## config.mk

```make
export PLATFORM = ihp-sg13g2
export DESIGN_NAME = bus_lv1_lv2_arbiter_proc
export DESIGN_NICKNAME = d
export VERILOG_FILES = /design/src/rtl/bus_lv1_lv2_arbiter_proc.sv
export SDC_FILE = /design/constraint.sdc
export NUM_CORES = 1
export LEC_CHECK = 0
export BUFFER_PORTS_ARGS = -buffer_cell sg13g2_buf_2
export CAP_MARGIN = 20
export CORE_MARGIN = 24
export CORE_UTILIZATION = 50
export CTS_CLUSTER_SIZE = 5
export DETAILED_ROUTE_END_ITERATION = 16
export GPL_TIMING_DRIVEN = 0
export PLACE_DENSITY = 0.72
export SETUP_SLACK_MARGIN = 0.5
export SYNTH_ARGS = -nofsm -noshare
export SYNTH_HDL_FRONTEND = slang
export SYNTH_SLANG_ARGS = --single-unit
```

## constraint.sdc

```tcl
create_clock -name clk -period 2 [get_ports clk]
set_input_delay 0.1 -clock clk [delete_from_list [all_inputs] [get_ports clk]]
set_output_delay 0.1 -clock clk [all_outputs]
set_load 0.01 [all_outputs]
```

## src/rtl/bus_lv1_lv2_arbiter_proc.sv

```systemverilog
// Per-core arbiter for the shared lv1-lv2 bus.
// Resolves bus requests from the L1 instruction cache (IL) and L1 data cache
// (DL): round-robin on ties, grant held while the owner keeps requesting, a
// one-cycle all-idle turnaround between owners, a hold-time watchdog that
// revokes an ownership after MAX_HOLD cycles, and wrapping grant counters.
//
// Ports:
//   clk                      clock, all logic on rising edge
//   rst_n                    synchronous active-low reset
//   bus_lv1_lv2_req_proc_il  request from L1 instruction cache
//   bus_lv1_lv2_req_proc_dl  request from L1 data cache
//   bus_lv1_lv2_gnt_proc_il  registered grant to instruction cache
//   bus_lv1_lv2_gnt_proc_dl  registered grant to data cache
//   bus_lv1_lv2_gnt_proc     registered OR of both grants
//   gnt_cnt_il / gnt_cnt_dl  wrapping count of ownerships granted
//   timeout_err              sticky watchdog revocation flag
module bus_lv1_lv2_arbiter_proc #(
  parameter int unsigned MAX_HOLD = 64,
  parameter int unsigned HOLD_WID = 7,
  parameter int unsigned CNT_WID  = 16
) (
  input  logic               clk,
  input  logic               rst_n,
  input  logic               bus_lv1_lv2_req_proc_il,
  input  logic               bus_lv1_lv2_req_proc_dl,
  output logic               bus_lv1_lv2_gnt_proc_il,
  output logic               bus_lv1_lv2_gnt_proc_dl,
  output logic               bus_lv1_lv2_gnt_proc,
  output logic [CNT_WID-1:0] gnt_cnt_il,
  output logic [CNT_WID-1:0] gnt_cnt_dl,
  output logic               timeout_err
);

  localparam logic [1:0] IDLE   = 2'd0;
  localparam logic [1:0] GNT_IL = 2'd1;
  localparam logic [1:0] GNT_DL = 2'd2;
  localparam logic [1:0] TURN   = 2'd3;

  localparam logic OWN_IL = 1'b0;
  localparam logic OWN_DL = 1'b1;

  logic [1:0]          state_q, state_d;
  logic                last_owner_q, last_owner_d;
  logic [HOLD_WID-1:0] hold_cnt_q, hold_cnt_d;
  logic [CNT_WID-1:0]  cnt_il_q, cnt_il_d;
  logic [CNT_WID-1:0]  cnt_dl_q, cnt_dl_d;
  logic                gnt_il_q, gnt_il_d;
  logic                gnt_dl_q, gnt_dl_d;
  logic                gnt_q, gnt_d;
  logic                timeout_q, timeout_d;

  logic                win_il, win_dl;
  logic                hold_expired;

  always_comb begin
    state_d      = state_q;
    last_owner_d = last_owner_q;
    hold_cnt_d   = hold_cnt_q;
    cnt_il_d     = cnt_il_q;
    cnt_dl_d     = cnt_dl_q;
    timeout_d    = timeout_q;
    gnt_il_d     = 1'b0;
    gnt_dl_d     = 1'b0;

    // On a tie the requester that did not own the bus last wins.
    win_il = bus_lv1_lv2_req_proc_il &&
             (!bus_lv1_lv2_req_proc_dl || (last_owner_q == OWN_DL));
    win_dl = bus_lv1_lv2_req_proc_dl &&
             (!bus_lv1_lv2_req_proc_il || (last_owner_q == OWN_IL));

    // Last permitted cycle of the current ownership; disabled when MAX_HOLD is 0.
    hold_expired = (MAX_HOLD != 0) &&
                   (hold_cnt_q == HOLD_WID'(MAX_HOLD - 1));

    case (state_q)
      IDLE, TURN: begin
        if (win_il) begin
          state_d      = GNT_IL;
          gnt_il_d     = 1'b1;
          last_owner_d = OWN_IL;
          hold_cnt_d   = '0;
          cnt_il_d     = cnt_il_q + CNT_WID'(1);
        end else if (win_dl) begin
          state_d      = GNT_DL;
          gnt_dl_d     = 1'b1;
          last_owner_d = OWN_DL;
          hold_cnt_d   = '0;
          cnt_dl_d     = cnt_dl_q + CNT_WID'(1);
        end else begin
          state_d = IDLE;
        end
      end
      GNT_IL: begin
        if (!bus_lv1_lv2_req_proc_il) begin
          state_d = TURN;
        end else if (hold_expired) begin
          state_d   = TURN;
          timeout_d = 1'b1;
        end else begin
          gnt_il_d   = 1'b1;
          hold_cnt_d = hold_cnt_q + HOLD_WID'(1);
        end
      end
      GNT_DL: begin
        if (!bus_lv1_lv2_req_proc_dl) begin
          state_d = TURN;
        end else if (hold_expired) begin
          state_d   = TURN;
          timeout_d = 1'b1;
        end else begin
          gnt_dl_d   = 1'b1;
          hold_cnt_d = hold_cnt_q + HOLD_WID'(1);
        end
      end
      default: state_d = IDLE;
    endcase

    gnt_d = gnt_il_d | gnt_dl_d;
  end

  always_ff @(posedge clk) begin
    if (!rst_n) begin
      state_q      <= IDLE;
      last_owner_q <= OWN_DL;
      hold_cnt_q   <= '0;
      cnt_il_q     <= '0;
      cnt_dl_q     <= '0;
      gnt_il_q     <= 1'b0;
      gnt_dl_q     <= 1'b0;
      gnt_q        <= 1'b0;
      timeout_q    <= 1'b0;
    end else begin
      state_q      <= state_d;
      last_owner_q <= last_owner_d;
      hold_cnt_q   <= hold_cnt_d;
      cnt_il_q     <= cnt_il_d;
      cnt_dl_q     <= cnt_dl_d;
      gnt_il_q     <= gnt_il_d;
      gnt_dl_q     <= gnt_dl_d;
      gnt_q        <= gnt_d;
      timeout_q    <= timeout_d;
    end
  end

  assign bus_lv1_lv2_gnt_proc_il = gnt_il_q;
  assign bus_lv1_lv2_gnt_proc_dl = gnt_dl_q;
  assign bus_lv1_lv2_gnt_proc    = gnt_q;
  assign gnt_cnt_il              = cnt_il_q;
  assign gnt_cnt_dl              = cnt_dl_q;
  assign timeout_err             = timeout_q;

endmodule

```

==> results.py, run 1 <==
metrics = {
    "clock_network": {
        "ctsHoldBuffers": 0,
        "clk_latency_ns": 0.23,
        "cts.clk_slew.worst_paths_ns": 0.04,
        "clockBufferDepth": 2,
        "cts_max_level": 3,
        "cts.sinks": 46,
        "cts_tree": "built",
        "cts_buffers": 9,
        "clock-root-buffer": "buf_4",
    },
    "yosys": {
        "yosysSeqAreaShare_pct": 48.5,
        "ys_ff_latch": 46,
        "yosysWarnings": 1,
        "synth.distinct_cells": 30,
        "synth.avg_cell_area_um2": 16.4,
        "syn_area_um2": 4640,
        "syn_inst": 283,
    },
    "setup_path": {
        "critPathRequiredTime_ns": 2.12,
        "rrSetupSlack_ns": 0.60,
        "end_kind": "flop",
        "r2r-end": "gnt_cnt_il[13]",
        "start_kind": "flop",
        "reg2reg_depth": 8,
        "r2r-start": "state_q[1]",
        "critPathKind": "flop to flop",
        "crit_arrival_ns": 1.52,
        "critical_path_peak_fanout": 8,
    },
    "die": {
        "start_util_pct": 53.3,
        "rows": 24,
        "ioPinCount": 40,
        "die_w_um": 144,
        "n_tap_cell": 0,
        "fp.dieArea_um2": 20800,
        "floorplan.core_area_um2": 8710,
        "die_y_um": 144,
    },
    "timing": {
        "skew_ns": 0.00340,
        "worstMarginPinSlew_ns": 0.322,
        "hold_ws_ns": 0.0782,
        "max_clock_freq_mhz": 714,
        "period_share_pct": 70.0,
        "slew_violations": 0,
        "drv_fanout": 0,
        "relSlewSlack_pct": 87.1,
        "setup_viol": 0,
        "hold_viol": 0,
        "rsz0062_at_grt": "false",
        "finalCriticalPeriod_ns": 1.40,
        "fin_setup_tns_ns": 0,
    },
    "layout": {
        "drive_gt1_share_pct": 16.8,
        "syn_to_final_growth_pct": 20.3,
        "antenna_cells": 0,
        "final_nets": 396,
        "fillers": 463,
    },
    "route": {
        "drc_errors": 0,
        "drtIter0Drc": 144,
        "wl_per_cell_um": 21.6,
        "vias_per_cell": 5.53,
        "ant_nets": 0,
        "totalWireLength_mm": 8.46,
        "via_count": 2167,
        "dr.pass1.iters": 4,
    },
    "grt": {
        "track_usage_pct": 5.45,
        "grt_remaining_overflow": 0,
        "grt_pass1_vias": 2183,
        "antenna_found_initial": 0,
        "grt_max_degree": 9,
        "grt_pass1_wl_mm": 13.2,
    },
    "power": {
        "p_switching_mw": 0.325,
        "combPwrFrac_pct": 10.1,
        "p_seq_share_pct": 70.4,
        "swShare_pct": 17.5,
        "pwr-share-clk_pct": 19.5,
        "intPower_mw": 1.53,
        "pwr_density_cell_nw_per_um2": 332,
        "p_leak_nw": 220,
        "max-vdd-ir-drop_mv": 4.29,
    },
    "placed_design": {
        "io_buffers": 38,
        "gp_congestion": 0.479,
        "place_hpwl_mm": 6.58,
    },
    "status": {
        "status": "completed",
    },
    "worst_hold_path": {
        "min_from": "bus_lv1_lv2_req_proc_dl",
        "hold_depth": 3,
        "hold_class": "input port to flop",
        "holdPathEnd": "state_q[1]",
    },
    "run": {
        "drv_cap": 0,
    },
}
## power groups by stage
| stage | Combinational (mW) | Clock (mW) | Sequential (mW) |
|---|---|---|---|
| 6_report | 0.187 | 0.362 | 1.31 |
| 5_1_grt | 0.207 | 0.413 | 1.31 |
| 4_1_cts | 0.185 | 0.381 | 1.31 |
| 3_5_place_dp | 0.180 | 0 | 1.32 |
| 3_3_place_gp | 0.169 | 0 | 1.32 |
| 2_1_floorplan | 0.121 | 0 | 1.32 |
## synthesized netlist by cell type (all sizes together)
cell,count,area share (%)
a221oi,1,0.31
buf,16,4.0
and2,17,3.3
nor3,13,2.5
xnor2,2,0.63
mux2,15,5.9
a21o,2,0.55
nand3b,5,1.4
nand2b,3,0.70
xor2,6,1.9
a22oi,4,0.93
a21oi,23,4.5
or3,10,2.7
o21ai,21,4.1
nor4,5,2.1
dfrbpq,46,49
or2,5,0.98
nor2b,1,0.20
nand2,15,2.3
inv,18,2.1
nand4,11,2.6
nor2,31,4.8
tiehi,1,0.16
and4,3,0.94
nand3,9,1.8
## timing repair
item,4_1_cts,5_1_grt
setup endpoints to repair,6,7
resized for setup,4,3
setup buffers,1,0
pin swaps,1,2
## layout by cell type (no fill, tap or decap), types with 3 or more instances in the layout
master	count
tiehi	46
xor2_1	6
nor4_2	4
buf_8	3
buf_2	45
nand2_1	15
a22oi_1	4
mux2_1	15
and4_1	3
dfrbpq_1	46
nand3_1	9
a21oi_1	23
o21ai_1	21
and2_1	17
buf_1	17
or3_1	10
nor2_1	31
nand3b_1	5
or2_1	5
nor3_1	13
nand4_1	11
buf_4	13
inv_1	20
## sequential cells by signal, summed over array words and instances, names as in the netlist
name,flops
last_owner_q,1
bus_lv1_lv2_gnt_proc_dl,1
hold_cnt_q,7
timeout_err,1
state_q,2
gnt_cnt_il,16
bus_lv1_lv2_gnt_proc_il,1
bus_lv1_lv2_gnt_proc,1
gnt_cnt_dl,16
## cell families after synthesis
group                     share of synthesized area, %
DFF                                               48.5
other                                            0.156
and+or+nand+nor                                   26.4
muxes                                             5.86
buffers and inverters                             6.14
xor gates and xnor gates                          2.50
AOI/OAI and AO/OA                                 10.4
## per-layer routing
metal	global-route usage [%]	vias to the layer above	part of all wire [%]	wire length (µm)
Metal2	13.5	964	55	4620
Metal5	0	-	0	0
Metal3	8.79	16	44	3760
Metal4	0.0214	0	0.88	74
Metal1	-	1187	-	-
## worst max path at each step
| stage | from | endpoint | slack, ns | cells past startpoint |
|---|---|---|---|---|
| finish | state_q[1] | gnt_cnt_il[13] | 0.60 | 8 |
| floorplan | gnt_cnt_dl[5] | gnt_cnt_dl[14] | 0.93 | 5 |
| CTS | state_q[0] | gnt_cnt_dl[10] | 0.54 | 10 |
| global route | state_q[1] | gnt_cnt_il[8] | 0.51 | 8 |
| global placement | hold_cnt_q[1] | hold_cnt_q[2] | 0.77 | 4 |
| detailed placement | state_q[1] | gnt_cnt_dl[10] | 0.36 | 10 |
## critical path, stage by stage (launching register included)
cell and delay [ns]:
dfrbpq_1 0.19, buf_8 0.08, buf_2 0.12, xor2_1 0.18
or2_1 0.15, buf_4 0.08, buf_1 0.14, nor4_1 0.16
mux2_1 0.19
## stage by stage
| stage | std cells | power [mW] | utilization, % | worst slack, ns | area [µm²] |
|---|---|---|---|---|---|
| 2_1_floorplan | 328 | 1.44 | - | 0.927 | 4970 |
| 3_3_place_gp | 366 | 1.49 | 61.0 | 0.771 | 5310 |
| 3_5_place_dp | 380 | 1.50 | 62.2 | 0.363 | 5420 |
| 4_1_cts | 392 | 1.87 | 64.0 | 0.542 | 5570 |
| 5_1_grt | 392 | 1.93 | 64.1 | 0.509 | 5580 |
| 6_report | 392 | 1.86 | 64.1 | 0.599 | 5580 |
## area by class of cell
cell class	instances	area (µm²)	area share (%)
plain buffers	16	187	3.35
clock buffers	9	131	2.34
clock inverters	2	10.9	0.195
inverters	18	98.0	1.75
multi-input cells	202	2100	37.6
flip-flops and latches	46	2250	40.4
tie cells	46	334	5.98
repair buffers	53	474	8.48
Note: power is estimated with default switching activity, not from simulation.
==> inputs of run 2 (changes only) <==
==> constraint.sdc (replaced) <==
create_clock -name clk -period 1.34 [get_ports clk]
set_input_delay 0.067 -clock clk [delete_from_list [all_inputs] [get_ports clk]]
set_output_delay 0.067 -clock clk [all_outputs]
set_load 0.01 [all_outputs]
==> results.py, run 2 (same netlist as run 1, synthesis figures left out) <==
metrics = {
    "placed_design": {
        "place_hpwl_mm": 6.66,
        "gp_congestion": 0.484,
        "dp_cells": 380,
        "io_buffers": 38,
        "placed_cell_area_um2": 5530,
    },
    "layout": {
        "drive_gt1_share_pct": 25.5,
        "final_cell_mix": "47 x buf_1, 47 x buf_2, 46 x tiehi",
        "syn_to_final_growth_pct": 34.9,
        "final_nets": 434,
        "design_area_um2": 6260,
        "fillers": 425,
        "antenna_cells": 0,
        "fin_util_pct": 71.9,
        "layout.cells.non_filler": 435,
    },
    "route": {
        "dr.pass1.iters": 4,
        "drc_errors": 0,
        "metal2_length_mm": 5.30,
        "ant_nets": 0,
        "drtIter0Drc": 203,
        "routed-wl-metal4_um": 263,
        "vias_per_cell": 5.35,
        "wl_per_cell_um": 21.5,
        "totalWireLength_mm": 9.34,
        "wl_metal3_mm": 3.73,
        "via_count": 2329,
    },
    "clock_network": {
        "ctsHoldBuffers": 0,
        "cts_max_level": 3,
        "cts.sinks": 46,
        "cts_tree": "built",
        "clk_latency_ns": 0.23,
        "cts.clk_slew.worst_paths_ns": 0.05,
        "clockBufferDepth": 2,
        "clock-root-buffer": "buf_4",
        "cts_buffers": 9,
    },
    "timing": {
        "drv_fanout": 0,
        "rsz0062_at_grt": "true",
        "finalCriticalPeriod_ns": 1.18,
        "period_share_pct": 87.8,
        "worstMarginPinSlew_ns": 0.214,
        "max_clock_freq_mhz": 850,
        "skew_ns": 0.00712,
        "relSlewSlack_pct": 91.5,
        "fin_setup_tns_ns": 0,
        "hold_viol": 0,
        "slew_violations": 0,
        "setup_viol": 0,
    },
    "setup_path": {
        "r2r-end": "gnt_cnt_il[13]",
        "critPathRequiredTime_ns": 1.46,
        "critical_path_peak_fanout": 8,
        "end_kind": "flop",
        "reg2reg_depth": 8,
        "critPathKind": "flop to flop",
        "crit_arrival_ns": 1.29,
        "r2r-start": "state_q[1]",
        "rrSetupSlack_ns": 0.16,
        "start_kind": "flop",
    },
    "die": {
        "start_util_pct": 53.3,
        "rows": 24,
        "n_tap_cell": 0,
        "die_y_um": 144,
        "die_w_um": 144,
        "fp.dieArea_um2": 20800,
        "floorplan.core_area_um2": 8710,
        "ioPinCount": 40,
    },
    "power": {
        "max-vdd-ir-drop_mv": 5.59,
        "p_leak_nw": 185,
        "pwr_density_cell_nw_per_um2": 471,
        "p_total_mw": 2.95,
    },
    "grt": {
        "grt_pass1_vias": 2363,
        "grt_max_degree": 9,
        "track_usage_pct": 6.04,
        "grt_pass1_wl_mm": 14.7,
        "antenna_found_initial": 0,
        "grt_remaining_overflow": 0,
    },
    "worst_hold_path": {
        "min_from": "bus_lv1_lv2_req_proc_il",
        "hold_depth": 3,
        "hold_class": "input port to flop",
        "holdPathEnd": "state_q[0]",
    },
    "run": {
        "drv_cap": 0,
    },
    "status": {
        "status": "completed",
    },
}
## run 2: changes by cell type in the layout (fill, tap and decap cells not counted), sizes merged
cell | previous run | this run
buf | 78 | 121
## run 2: routing by layer
| metal | up-vias | global-route usage, % | part of all wire [%] |
|---|---|---|---|
| Metal1 | 1270 | - | - |
| Metal2 | 998 | 15.8 | 57 |
| Metal3 | 58 | 9.11 | 40 |
| Metal4 | 3 | 0 | 2.8 |
| Metal5 | - | 0 | 0.51 |
## run 2: worst max-delay path: stages, from the launching register on
cell and delay, ns:
dfrbpq_2 0.19, buf_8 0.07, buf_4 0.09, xor2_1 0.12, or2_1 0.13, buf_8 0.08
buf_8 0.08, nor4_2 0.10, mux2_1 0.19
## run 2: power by group
group / switching, mW / total, mW / internal (mW)
clock network: 0.317 / 0.611 / 0.293
registers: 0.0194 / 1.95 / 1.93
logic: 0.208 / 0.390 / 0.182
## run 2: stage by stage
| step | worst slack, ns | hold slack, ns |
|---|---|---|
| floorplan | 0.314 | 0.187 |
| detailed placement | -0.175 | 0.273 |
| global placement | 0.197 | 0.284 |
| finish | 0.164 | 0.0304 |
| CTS | 0.142 | 0.0216 |
| global route | 0.0919 | 0.0218 |
## run 2: cell type report
| class | instances | area, µm² | share of cell area, % |
|---|---|---|---|
| Multi-Input combinational cell | 202 | 2220 | 35.4 |
| Clock buffer | 14 | 167 | 2.67 |
| Sequential cell | 46 | 2280 | 36.4 |
| Clock inverter | 2 | 10.9 | 0.174 |
| Buffer | 16 | 256 | 4.08 |
| Tie cell | 46 | 334 | 5.33 |
| Inverter | 18 | 98.0 | 1.56 |
| Timing Repair Buffer | 91 | 902 | 14.4 |
## run 2: worst max path at each step
stage                     slack [ns]              to  cells past startpoint           from
after floorplan                 0.31   gnt_cnt_il[8]                      6     state_q[0]
after global placement          0.20   hold_cnt_q[4]                      4  hold_cnt_q[0]
after detailed placement       -0.18  gnt_cnt_il[13]                      8     state_q[1]
after CTS                       0.14   gnt_cnt_dl[5]                      9     state_q[1]
after global routing            0.09   gnt_cnt_dl[9]                      9     state_q[0]
final                           0.16  gnt_cnt_il[13]                      8     state_q[1]
## run 2: repair_timing
item	4_1_cts	5_1_grt
pin swaps	14	14
setup endpoints to repair	46	46
gates resized for setup	34	8
setup buffers	22	17
==> inputs of run 3 (changes only) <==
==> constraint.sdc (replaced) <==
create_clock -name clk -period 1.18 [get_ports clk]
set_input_delay 0.059 -clock clk [delete_from_list [all_inputs] [get_ports clk]]
set_output_delay 0.059 -clock clk [all_outputs]
set_load 0.01 [all_outputs]
==> results.py, run 3 (same netlist as run 1, synthesis figures left out) <==
metrics = {
    "status": {
        "status": "complete, but fails checks",
        "violations": "negative setup slack",
    },
    "setup_path": {
        "r2r-end": "gnt_cnt_dl[10]",
        "startpoint": "state_q[0]",
        "end_kind": "flop",
        "r2r-start": "state_q[0]",
        "critPathRequiredTime_ns": 1.28,
        "critPathKind": "flop to flop",
        "crit_end": "gnt_cnt_dl[10]",
        "rrSetupSlack_ns": -0.06,
        "reg2reg_depth": 10,
        "critical_path_peak_fanout": 8,
        "start_kind": "flop",
        "crit_arrival_ns": 1.34,
    },
    "power": {
        "swShare_pct": 18.8,
        "intPower_mw": 2.85,
        "pwr_density_cell_nw_per_um2": 525,
        "max-vdd-ir-drop_mv": 5.37,
        "combPwrFrac_pct": 17.6,
        "pwr-share-clk_pct": 19.3,
        "p_switching_mw": 0.660,
        "p_leak_nw": 177,
        "p_seq_share_pct": 63.2,
    },
    "clock_network": {
        "cts_max_level": 3,
        "cts.clk_slew.worst_paths_ns": 0.05,
        "cts.sinks": 46,
        "clockBufferDepth": 2,
        "cts_buffers": 9,
        "ctsHoldBuffers": 0,
        "clock-root-buffer": "buf_4",
        "clk_latency_ns": 0.23,
        "cts_tree": "built",
    },
    "worst_hold_path": {
        "hold_depth": 3,
        "hold_class": "input port to flop",
    },
    "route": {
        "drc_errors": 0,
        "metal2_length_mm": 5.72,
        "drtIter0Drc": 197,
        "wl_per_cell_um": 23.9,
        "ant_nets": 0,
        "dr.pass1.iters": 4,
        "totalWireLength_mm": 10.4,
        "wl_metal3_mm": 4.08,
        "vias_per_cell": 5.65,
        "via_count": 2469,
        "routed-wl-metal4_um": 635,
    },
    "timing": {
        "hold_viol": 0,
        "layout_setup_ws_ns": -0.0551,
        "worstMarginPinSlew_ns": 0.227,
        "finalCriticalPeriod_ns": 1.24,
        "drv_fanout": 0,
        "max_clock_freq_mhz": 810,
        "setup_viol": 19,
        "slew_violations": 0,
        "relSlewSlack_pct": 90.9,
        "skew_ns": 0.0100,
        "rsz0062_at_grt": "true",
        "period_share_pct": 105,
        "fin_setup_tns_ns": -0.534,
    },
    "grt": {
        "grt_remaining_overflow": 0,
        "grt_pass1_wl_mm": 15.2,
        "grt_max_degree": 9,
        "antenna_found_initial": 0,
        "track_usage_pct": 6.20,
        "grt_pass1_vias": 2384,
    },
    "layout": {
        "multi_input_area_um2": 2250,
        "fillers": 379,
        "final_nets": 437,
        "final_cell_mix": "53 x buf_2, 46 x tiehi, 33 x buf_1",
        "mostFrequentLayoutCell": "buf_2",
        "register_area_um2": 2290,
        "drive_gt1_share_pct": 32.5,
        "design_area_um2": 6690,
        "antenna_cells": 0,
        "fin_util_pct": 76.8,
        "syn_to_final_growth_pct": 44.0,
    },
    "die": {
        "die_y_um": 144,
        "ioPinCount": 40,
        "fp.dieArea_um2": 20800,
        "die_w_um": 144,
        "start_util_pct": 53.3,
        "n_tap_cell": 0,
        "floorplan.core_area_um2": 8710,
        "rows": 24,
    },
    "placed_design": {
        "placed_cell_area_um2": 5530,
        "place_hpwl_mm": 6.60,
        "io_buffers": 38,
        "gp_congestion": 0.483,
        "dpl_worst_slack_ns": -0.433,
    },
    "run": {
        "drv_cap": 0,
    },
}
[run 3: changes by cell type in the layout (fill, tap and decap cells not counted), sizes merged]
cell  change
buf       +2
[run 3: routing by layer]
layer	vias to the layer above	GRT usage, %	part of all wire, %
Metal1	1279	-	-
Metal2	1085	16.5	55
Metal3	105	9.13	39
Metal4	0	0.0643	6.1
Metal5	-	0	0
[run 3: layout make-up]
class                      instances  area share, %
inverter                          18           1.47
sequential                        46           34.3
clock buffer                      13           2.39
tie                               46           4.99
clock inverter                     2          0.163
timing repair buffer              94           19.2
buffer                            16           3.83
multi-input combinational        202           33.6
[run 3: worst min path at each step]
stage	start	endpoint	slack (ns)
6_report	bus_lv1_lv2_req_proc_dl	state_q[1]	0.03
5_1_grt	bus_lv1_lv2_req_proc_dl	state_q[1]	0.02
4_1_cts	bus_lv1_lv2_req_proc_dl	state_q[1]	0.02
3_5_place_dp	bus_lv1_lv2_req_proc_dl	state_q[1]	0.27
3_3_place_gp	timeout_err	timeout_err	0.28
2_1_floorplan	bus_lv1_lv2_req_proc_dl	state_q[1]	0.18
[run 3: critical path: stages, from the launching register on]
cell and delay (ns):
dfrbpq_2 0.19, buf_8 0.08, buf_16 0.07, xnor2_1 0.11, nand4_1 0.12, buf_4 0.12
buf_16 0.08, buf_16 0.07, buf_16 0.07, or3_1 0.14, a21oi_2 0.06
[run 3: per-stage QoR]
stage / instances / hold slack [ns] / total power, mW
global placement: 366 / 0.282 / 2.53
finish: 437 / 0.0324 / 3.51
CTS: 427 / 0.0241 / 3.36
global route: 437 / 0.0194 / 3.64
detailed placement: 380 / 0.273 / 2.55
floorplan: 328 / 0.184 / 2.45
[run 3: power groups by stage]
stage	Clock (mW)	Combinational, mW	Sequential, mW
3_5_place_dp	0	0.308	2.25
6_report	0.677	0.618	2.22
5_1_grt	0.754	0.664	2.22
3_3_place_gp	0	0.288	2.25
4_1_cts	0.698	0.450	2.21
2_1_floorplan	0	0.206	2.25
[run 3: repair_timing]
item                       4_1_cts  5_1_grt
setup buffers                   32       10
pin swaps                       16       25
gates resized for setup         47       47
setup endpoints to repair       47       53
